File: src/rtl/constants_pkg.sv
`default_nettype none
// ============================================================================
//  Module      : constants_pkg
//  Description : Shared widths, memory access size codes, sequencer state
//                type and load-extension helper.
//  Revision    : 1.0  initial release
// ============================================================================
package constants_pkg;

    localparam int ADDR_WIDTH = 32;
    localparam int DATA_WIDTH = 32;

    localparam logic [1:0] MEM_SIZE_BYTE = 2'b00;
    localparam logic [1:0] MEM_SIZE_HALF = 2'b01;
    localparam logic [1:0] MEM_SIZE_WORD = 2'b10;

    typedef enum logic [1:0] {
        ST_IDLE   = 2'b00,
        ST_ACCESS = 2'b01,
        ST_RESP   = 2'b10
    } mem_seq_state_t;

    function automatic logic [DATA_WIDTH-1:0] load_extend(
        input logic [DATA_WIDTH-1:0] data,
        input logic [1:0]            size,
        input logic                  is_unsigned
    );
        logic [DATA_WIDTH-1:0] ext;
        ext = data;
        case (size)
            MEM_SIZE_BYTE: ext = is_unsigned ? {{(DATA_WIDTH-8){1'b0}}, data[7:0]}
                                             : {{(DATA_WIDTH-8){data[7]}}, data[7:0]};
            MEM_SIZE_HALF: ext = is_unsigned ? {{(DATA_WIDTH-16){1'b0}}, data[15:0]}
                                             : {{(DATA_WIDTH-16){data[15]}}, data[15:0]};
            default:       ext = data;
        endcase
        return ext;
    endfunction

endpackage
`default_nettype wire

File: src/rtl/mem_access_seq_if.sv
`default_nettype none
// ============================================================================
//  Module      : mem_access_seq_if
//  Description : Request/response handshake and memory bus of the access
//                sequencer. slave = sequencer view, master = environment view.
//  Revision    : 1.0  initial release
// ============================================================================
interface mem_access_seq_if
    import constants_pkg::*;
#(
    parameter int AWIDTH = ADDR_WIDTH,
    parameter int DWIDTH = DATA_WIDTH
);
    logic              req_valid_i;
    logic              req_ready_o;
    logic [AWIDTH-1:0] req_addr_i;
    logic [DWIDTH-1:0] req_wdata_i;
    logic              req_store_i;
    logic [1:0]        req_size_i;
    logic              req_unsigned_i;

    logic              resp_valid_o;
    logic [DWIDTH-1:0] resp_rdata_o;
    logic              resp_misaligned_o;

    logic [AWIDTH-1:0] mem_addr_o;
    logic [DWIDTH-1:0] mem_data_o;
    logic              mem_read_en_o;
    logic              mem_write_en_o;
    logic [1:0]        mem_size_o;
    logic              mem_unsigned_o;
    logic [DWIDTH-1:0] mem_data_i;

    modport slave (
        input  req_valid_i, req_addr_i, req_wdata_i, req_store_i, req_size_i,
               req_unsigned_i, mem_data_i,
        output req_ready_o, resp_valid_o, resp_rdata_o, resp_misaligned_o,
               mem_addr_o, mem_data_o, mem_read_en_o, mem_write_en_o,
               mem_size_o, mem_unsigned_o
    );

    modport master (
        output req_valid_i, req_addr_i, req_wdata_i, req_store_i, req_size_i,
               req_unsigned_i, mem_data_i,
        input  req_ready_o, resp_valid_o, resp_rdata_o, resp_misaligned_o,
               mem_addr_o, mem_data_o, mem_read_en_o, mem_write_en_o,
               mem_size_o, mem_unsigned_o
    );

endinterface
`default_nettype wire

File: src/rtl/mem_access_seq.sv
`default_nettype none
// ============================================================================
//  Module      : mem_access_seq
//  Description : Turns one pipeline load/store into a single native-size
//                memory beat, or a run of byte beats when misaligned.
//  Revision    : 1.0  initial release
// ============================================================================
module mem_access_seq
    import constants_pkg::*;
#(
    parameter int AWIDTH = ADDR_WIDTH,
    parameter int DWIDTH = DATA_WIDTH
) (
    input  logic            clk,
    input  logic            rst,
    mem_access_seq_if.slave bus
);

    mem_seq_state_t    r_state;
    logic [1:0]        r_beat;
    logic [AWIDTH-1:0] r_addr;
    logic [DWIDTH-1:0] r_wdata;
    logic              r_store;
    logic [1:0]        r_size;
    logic              r_unsigned;
    logic [DWIDTH-1:0] r_asm;

    logic              w_misaligned;
    logic [1:0]        w_last_beat;

    always_comb begin
        w_misaligned = 1'b0;
        case (r_size)
            MEM_SIZE_HALF: w_misaligned = r_addr[0];
            MEM_SIZE_WORD: w_misaligned = |r_addr[1:0];
            default:       w_misaligned = 1'b0;
        endcase
        w_last_beat = 2'd0;
        if (w_misaligned)
            w_last_beat = (r_size == MEM_SIZE_HALF) ? 2'd1 : 2'd3;
    end

    // Size code 11 is folded onto word at accept so later logic sees one encoding.
    always_ff @(posedge clk or posedge rst) begin
        if (rst) begin
            r_state    <= ST_IDLE;
            r_beat     <= 2'd0;
            r_addr     <= '0;
            r_wdata    <= '0;
            r_store    <= 1'b0;
            r_size     <= MEM_SIZE_BYTE;
            r_unsigned <= 1'b0;
            r_asm      <= '0;
        end else begin
            case (r_state)
                ST_IDLE: begin
                    if (bus.req_valid_i) begin
                        r_addr     <= bus.req_addr_i;
                        r_wdata    <= bus.req_wdata_i;
                        r_store    <= bus.req_store_i;
                        r_size     <= (bus.req_size_i == 2'b11) ? MEM_SIZE_WORD : bus.req_size_i;
                        r_unsigned <= bus.req_unsigned_i;
                        r_beat     <= 2'd0;
                        r_asm      <= '0;
                        r_state    <= ST_ACCESS;
                    end
                end
                ST_ACCESS: begin
                    if (!r_store) begin
                        if (w_misaligned)
                            r_asm[{r_beat, 3'b000} +: 8] <= bus.mem_data_i[7:0];
                        else
                            r_asm <= bus.mem_data_i;
                    end
                    if (r_beat == w_last_beat) begin
                        r_beat  <= 2'd0;
                        r_state <= ST_RESP;
                    end else begin
                        r_beat  <= r_beat + 2'd1;
                    end
                end
                ST_RESP: r_state <= ST_IDLE;
                default: r_state <= ST_IDLE;
            endcase
        end
    end

    // Aligned load data arrives already extended by the memory; only the
    // byte-assembled result needs extending here.
    always_comb begin
        bus.req_ready_o       = (r_state == ST_IDLE);
        bus.resp_valid_o      = (r_state == ST_RESP);
        bus.resp_rdata_o      = '0;
        bus.resp_misaligned_o = 1'b0;
        bus.mem_addr_o        = '0;
        bus.mem_data_o        = '0;
        bus.mem_read_en_o     = 1'b0;
        bus.mem_write_en_o    = 1'b0;
        bus.mem_size_o        = MEM_SIZE_BYTE;
        bus.mem_unsigned_o    = 1'b0;

        if (r_state == ST_ACCESS) begin
            bus.mem_addr_o     = r_addr + AWIDTH'(r_beat);
            bus.mem_read_en_o  = !r_store;
            bus.mem_write_en_o = r_store;
            bus.mem_size_o     = w_misaligned ? MEM_SIZE_BYTE : r_size;
            bus.mem_unsigned_o = w_misaligned | r_unsigned;
            if (r_store)
                bus.mem_data_o = w_misaligned ? (r_wdata >> {r_beat, 3'b000}) : r_wdata;
        end

        if (r_state == ST_RESP) begin
            bus.resp_misaligned_o = w_misaligned;
            if (!r_store)
                bus.resp_rdata_o = w_misaligned
                                 ? DWIDTH'(load_extend(DATA_WIDTH'(r_asm), r_size, r_unsigned))
                                 : r_asm;
        end
    end

endmodule
`default_nettype wire

File: src/flat_wrapper.sv
// flat-port wrapper written by rule: the top's interface ports become plain ports
module mem_access_seq_flat import constants_pkg::*;
#(
    parameter int AWIDTH = ADDR_WIDTH,
    parameter int DWIDTH = DATA_WIDTH
)
  (clk, rst, bus_req_valid_i, bus_req_addr_i, bus_req_wdata_i, bus_req_store_i, bus_req_size_i, bus_req_unsigned_i, bus_mem_data_i, bus_req_ready_o, bus_resp_valid_o, bus_resp_rdata_o, bus_resp_misaligned_o, bus_mem_addr_o, bus_mem_data_o, bus_mem_read_en_o, bus_mem_write_en_o, bus_mem_size_o, bus_mem_unsigned_o);
  mem_access_seq_if #(.AWIDTH(AWIDTH), .DWIDTH(DWIDTH)) bus_i ();
  input  logic clk;
  input  logic rst;
  input wire logic [$bits(bus_i.req_valid_i)-1:0] bus_req_valid_i;
  input wire logic [$bits(bus_i.req_addr_i)-1:0] bus_req_addr_i;
  input wire logic [$bits(bus_i.req_wdata_i)-1:0] bus_req_wdata_i;
  input wire logic [$bits(bus_i.req_store_i)-1:0] bus_req_store_i;
  input wire logic [$bits(bus_i.req_size_i)-1:0] bus_req_size_i;
  input wire logic [$bits(bus_i.req_unsigned_i)-1:0] bus_req_unsigned_i;
  input wire logic [$bits(bus_i.mem_data_i)-1:0] bus_mem_data_i;
  output wire logic [$bits(bus_i.req_ready_o)-1:0] bus_req_ready_o;
  output wire logic [$bits(bus_i.resp_valid_o)-1:0] bus_resp_valid_o;
  output wire logic [$bits(bus_i.resp_rdata_o)-1:0] bus_resp_rdata_o;
  output wire logic [$bits(bus_i.resp_misaligned_o)-1:0] bus_resp_misaligned_o;
  output wire logic [$bits(bus_i.mem_addr_o)-1:0] bus_mem_addr_o;
  output wire logic [$bits(bus_i.mem_data_o)-1:0] bus_mem_data_o;
  output wire logic [$bits(bus_i.mem_read_en_o)-1:0] bus_mem_read_en_o;
  output wire logic [$bits(bus_i.mem_write_en_o)-1:0] bus_mem_write_en_o;
  output wire logic [$bits(bus_i.mem_size_o)-1:0] bus_mem_size_o;
  output wire logic [$bits(bus_i.mem_unsigned_o)-1:0] bus_mem_unsigned_o;
  assign bus_i.req_valid_i = bus_req_valid_i;
  assign bus_i.req_addr_i = bus_req_addr_i;
  assign bus_i.req_wdata_i = bus_req_wdata_i;
  assign bus_i.req_store_i = bus_req_store_i;
  assign bus_i.req_size_i = bus_req_size_i;
  assign bus_i.req_unsigned_i = bus_req_unsigned_i;
  assign bus_i.mem_data_i = bus_mem_data_i;
  assign bus_req_ready_o = bus_i.req_ready_o;
  assign bus_resp_valid_o = bus_i.resp_valid_o;
  assign bus_resp_rdata_o = bus_i.resp_rdata_o;
  assign bus_resp_misaligned_o = bus_i.resp_misaligned_o;
  assign bus_mem_addr_o = bus_i.mem_addr_o;
  assign bus_mem_data_o = bus_i.mem_data_o;
  assign bus_mem_read_en_o = bus_i.mem_read_en_o;
  assign bus_mem_write_en_o = bus_i.mem_write_en_o;
  assign bus_mem_size_o = bus_i.mem_size_o;
  assign bus_mem_unsigned_o = bus_i.mem_unsigned_o;
  mem_access_seq #(.AWIDTH(AWIDTH), .DWIDTH(DWIDTH)) u_core (.clk(clk), .rst(rst), .bus(bus_i));
endmodule
File: config.mk
export PLATFORM = asap7
export DESIGN_NAME = mem_access_seq_flat
export DESIGN_NICKNAME = d
export VERILOG_FILES = /design/src/rtl/constants_pkg.sv /design/src/rtl/mem_access_seq_if.sv /design/src/rtl/mem_access_seq.sv /design/src/flat_wrapper.sv
export SDC_FILE = /design/constraint.sdc
export NUM_CORES = 1
export LEC_CHECK = 0
export BUFFER_PORTS_ARGS = -buffer_cell BUFx3_ASAP7_75t_R
export CAP_MARGIN = 10
export CORE_MARGIN = 1
export CORE_UTILIZATION = 55
export CORNER = TC
export CTS_BUF_LIST = BUFx8_ASAP7_75t_R
export DETAILED_ROUTE_END_ITERATION = 12
export GPL_ROUTABILITY_DRIVEN = 0
export MAX_ROUTING_LAYER = M5
export PLACE_DENSITY = 0.83
export SYNTH_ARGS = -nofsm -noshare
export SYNTH_HDL_FRONTEND = slang
export SYNTH_SLANG_ARGS = --single-unit
File: constraint.sdc
# times in ps, capacitances in fF
create_clock -name clk -period 760 [get_ports clk]
set_clock_uncertainty 15 [all_clocks]
set_input_delay 76 -clock clk [delete_from_list [all_inputs] [get_ports clk]]
set_output_delay 76 -clock clk [all_outputs]
set_load 5 [all_outputs]
* After elaboration in Yosys (flattened, before gate mapping)
Cells that the tools add are included.
Storage, ports and cells: flip-flop bits (word level) 104, word-level logic and storage cells 64, RAM bits 0, output and inout bits 104, memory bits (read-only) 0, bits in latches 0, memories 0
Operators by class: eq/ne operators 9, $add $sub $neg 3, bitwise logic cells 1, shift operators 3, reduce and logical (&&, ||, !) cells 9, div/mod/pow operators 0, multiplexer cells 31, multipliers 0, order comparisons 0
Operator list (number):
- $mux 32 | 12
- $pmux 32 s2 | 2
- $add 32x2->32 | 1
- $bwmux 32 | 1
- $shift 8x7->32 const A | 1
- $shiftx 8x7->32 | 1
- $shr 32x5->32 | 1
- $mux 2 | 9
- $pmux 2 s2 | 2
- $neg 5->7 | 1
- $eq 2x2->1 const B | 3
- $reduce_and 2->1 | 3
- $eq 2x1->1 const B | 2
- $logic_not 2->1 | 2
- $mux 1 | 4
- $ne 2x2->1 const B | 2
- $reduce_and 3->1 | 1
- $add 2x1->2 const B | 1
- $eq 2x2->1 | 1
- $ne 2x1->1 const B | 1
- $pmux 1 s2 | 1
- $reduce_bool 2->1 | 1
- $reduce_or 2->1 | 1
- $logic_not 1->1 | 1
- $or 1x1->1 | 1

* Logic depth before layout (Yosys ltp)
depth after elaboration 6, depth in mapped cells 11

* Worst setup path after synthesis
OpenSTA, ideal clock, no wires.
path kind register to output, start point register u_core.r_beat[1], end point output bus_mem_addr_o[29], arrival 420.1 ps, cell stages (with the launch flop) 12, path slack 248.9 ps, path buffers 4, path through DFFASRHQNx1 -> BUFx2 -> INVx1 -> BUFx2 -> FAx1 -> OR4x1 -> BUFx6f -> OR4x2 -> BUFx6f -> OR4x1 -> OAI21x1 -> AND3x2
Between the ends: word-level cells in the longest chain between the ends 2
RTL lines:
- start, declared | line mem_access_seq.sv:20 | logic [1:0] r_beat;
- start signal, assigned | line mem_access_seq.sv:79 | r_beat <= r_beat + 2'd1;
- $add 32x2->32 | line mem_access_seq.sv:103 | bus.mem_addr_o = r_addr + AWIDTH'(r_beat);
- $mux 32 | line mem_access_seq.sv:102 | if (r_state == ST_ACCESS) begin
- end, declared | line flat_wrapper.sv:22 | output wire logic [$bits(bus_i.mem_addr_o)-1:0] bus_mem_addr_o;
No other way between the ends.

* Final worst setup path
start point register u_core.r_beat[0], end point output bus_mem_addr_o[23]
Same word-level chain as after synthesis.

==> impl_metrics.env <==
export IMPL_status="completed"
export IMPL_chipHeight_um=15.45
export IMPL_postCtsSetupBuffers=0
export IMPL_syn_area_um2=99.57
export IMPL_top_layer="M5"
export IMPL_grt_max_degree=119
export IMPL_finalPower_uw=1203
export IMPL_synth_cell_types=32
export IMPL_wl_m2_um=858
export IMPL_leakagePower_uw=0.09624
export IMPL_endpoint_kind="output port"
export IMPL_synth_ff_type="DFFASRHQNx1"
export IMPL_wl_m3_mm=1.108
export IMPL_syn_inst=721
export IMPL_area_growth_synth_to_final_pct=23.77
export IMPL_synthTopCellsByArea="DFFASRHQNx1 (40%), OA21x2 (8.9%), NAND2x1 (7.5%)"
export IMPL_cts_buffers=9
export IMPL_slew_violations=0
export IMPL_fill_cells=1017
export IMPL_power_density_nw_per_um2=9762
export IMPL_clock_latency_ps=55
export IMPL_hpwlAfterDp_mm=1.761
export IMPL_fmax_mhz=1597
export IMPL_num_antenna_cells=0
export IMPL_rows=49
export IMPL_io_pins=207
export IMPL_crit_fanout=28
export IMPL_synth_seq_cells=104
export IMPL_route_detailed_drc=0
export IMPL_die_w_um=15.45
export IMPL_yosysWarnings=1
export IMPL_setup_violations=0
export IMPL_grt_pass1_wl_mm=3.724
export IMPL_ctsResizeCount=0
export IMPL_core_area_um2=177.2
export IMPL_cts_sinks=104
export IMPL_grt_overflow=0
export IMPL_layout_setup_ws_ps=133.7
export IMPL_critPathSlowestCell="OR4x2"
export IMPL_crit_arrival_ps=535
export IMPL_port_buffers=206
export IMPL_slew_headroom_pct=27.13
export IMPL_wirelength_mm=2.363
export IMPL_netlist_area_leader_share_pct=39.60
export IMPL_detail_route_antenna_nets=0
export IMPL_htreeDepth=3
export IMPL_finalNetCount=1090
export IMPL_ys_async_sr_fraction_pct=100.0
export IMPL_fin_setup_tns_ps=0
export IMPL_rsz0062_at_grt="no"
export IMPL_cap_violations=0
export IMPL_drt_first_pass_iters=4
export IMPL_crit_chain="BUFx3 > OR2x2 > INVx1 > FAx1 > OR4x1 > OR4x2 > OR5x1 > OAI21x1 > AND3x1 > BUFx3"
export IMPL_syn_area_per_cell_um2=0.1381
export IMPL_fin_crit_sh_pct=82.41
export IMPL_routedWlPerCell_um=2.170
export IMPL_cpMostUsedCell="BUFx3"
export IMPL_grt_usage_pct=15.45
export IMPL_worstMarginPinSlew_ps=233.2
export IMPL_drt_vias_per_instance=7.283
export IMPL_post_route_min_period_ps=626.3
export IMPL_pre_cts_slack_ps=197.8
export IMPL_timing_final_hold_violations=0
export IMPL_start_util_pct=56.20
export IMPL_holdBufCountCts=0
export IMPL_synth_commonest_cells="DFFASRHQNx1 (104), OA21x2 (87), NAND2x1 (85)"
export IMPL_fp_dieArea_um2=238.8
export IMPL_drive_gt1_share_pct=41.98
export IMPL_required_ps=669
export IMPL_dr_total_vias=7931
export IMPL_path_class="flop to output port"
export IMPL_clk_pin_slew_ps=22
export IMPL_peakVddDrop_mv=2.864
export IMPL_yosys_cell_count_top_type="DFFASRHQNx1"
export IMPL_worstSetupStartpointType="flop"
export IMPL_synth_top_area_cell="DFFASRHQNx1"
export IMPL_cts_root_buf="BUFx8"
export IMPL_wl_m4_um=292
export IMPL_ys_seq_area_share_pct=39.60
export IMPL_cpPeakStageDelay_ps=76
export IMPL_clock_path_buffers=2
export IMPL_cts_tree="done"
export IMPL_hold_class="primary input to flop"
export IMPL_drtIter0Drc=197
export IMPL_grt_pass1_vias=7205
## flip-flops by register name, indices dropped and copies added, names as in the netlist
signal             flops
u_core.r_size          2
u_core.r_state         2
u_core.r_store         1
u_core.r_wdata        32
u_core.r_asm          32
u_core.r_addr         32
u_core.r_unsigned      1
u_core.r_beat          2
## cells by family after synthesis
kind of cell	synth area share (%)
and+or+nand+nor	26.48
AOI/OAI and AO/OA	26.93
DFF	39.60
buffers and inverters	5.652
xor gates and xnor gates	0.9665
adders and majority gates	0.3368
other	0.04393
## critical path, delay by kind of cell, from the launching register on
kind | cells | cell delay (ps)
buffers and inverters | 3 | 84
flip-flops | 1 | 57
adder cells (fa/ha/maj) | 1 | 37
AO/OA/AOI/OAI | 1 | 18
AND/OR/NAND/NOR | 5 | 279
## stage by stage
stage	cell area [µm²]	utilization, %	instances	hold slack (ps)
3_3_place_gp	120.9	68.26	1073	43.52
5_1_grt	123.2	69.55	1089	20.22
3_5_place_dp	120.9	68.26	1073	43.79
4_1_cts	123.2	69.55	1089	21.74
2_1_floorplan	104.1	-	824	40.18
6_report	123.2	69.55	1089	22.44
## per-layer routing
| metal | GRT usage (%) | vias up |
|---|---|---|
| M3 | 22.22 | 610 |
| M5 | 3.761 | 0 |
| M7 | - | - |
| M2 | 28.57 | 4252 |
| M6 | - | 0 |
| M4 | 3.945 | 118 |
| M1 | - | 2951 |
## cell usage in the layout, fill, tap and decap left out, types with 2 or more instances in the layout
cell         synthesis  routed
AO22x1               2       2
OAI22x1             49      49
OA22x2              16      16
TIEHIx1              1     104
OR2x2                6       6
OR5x1                3       3
AOI21x1             31      31
DFFASRHQNx1        104     104
AO221x1              2       2
OAI21x1             14      14
AO32x1               6       6
INVx3                0       4
BUFx8                0      11
INVx1               21      20
NOR2x1              35      35
OA211x2              2       2
NAND2x1             85      85
AND2x2              64      64
AO21x1              18      18
OR4x1               12      12
AND3x1              70      70
OA21x2              87      87
AND4x1               3       3
BUFx3                3     212
AND3x2               2       2
XOR2x2               6       6
OR3x1               15      15
## path summary, 6_finish.rpt
kind / end / slack, ps / from / cells past startpoint
hold reg to reg: u_core.r_asm[11] / 44 / u_core.r_asm[11] / 1
setup reg to reg: u_core.r_wdata[21] / 326 / u_core.r_state[1] / 4
hold / removal: u_core.r_wdata[7] / 22 / bus_req_wdata_i[7] / 2
min in group asynchronous: u_core.r_wdata[2] / 29 / rst / 2
setup / recovery: bus_mem_addr_o[23] / 134 / u_core.r_beat[0] / 10
max in group asynchronous: u_core.r_asm[4] / 535 / rst / 3
## where the power goes
part	total, µW	internal, µW	switching, µW	leakage [µW]
registers	359	260	99.0	0.0183
logic	736	327	409	0.0749
clock network	107	51.7	55.6	0.00301
## layout make-up
class / count / area (µm²) / area share, %
clock inverter: 5 / 0.3645 / 0.2958
timing repair buffer: 213 / 18.69 / 15.17
tie: 104 / 4.549 / 3.691
multi-input combinational: 533 / 54.47 / 44.20
tap: 98 / 2.858 / 2.319
inverter: 21 / 0.9477 / 0.7690
clock buffer: 11 / 1.925 / 1.562
sequential: 104 / 39.42 / 31.99
(Power assumes the default switching activity.)
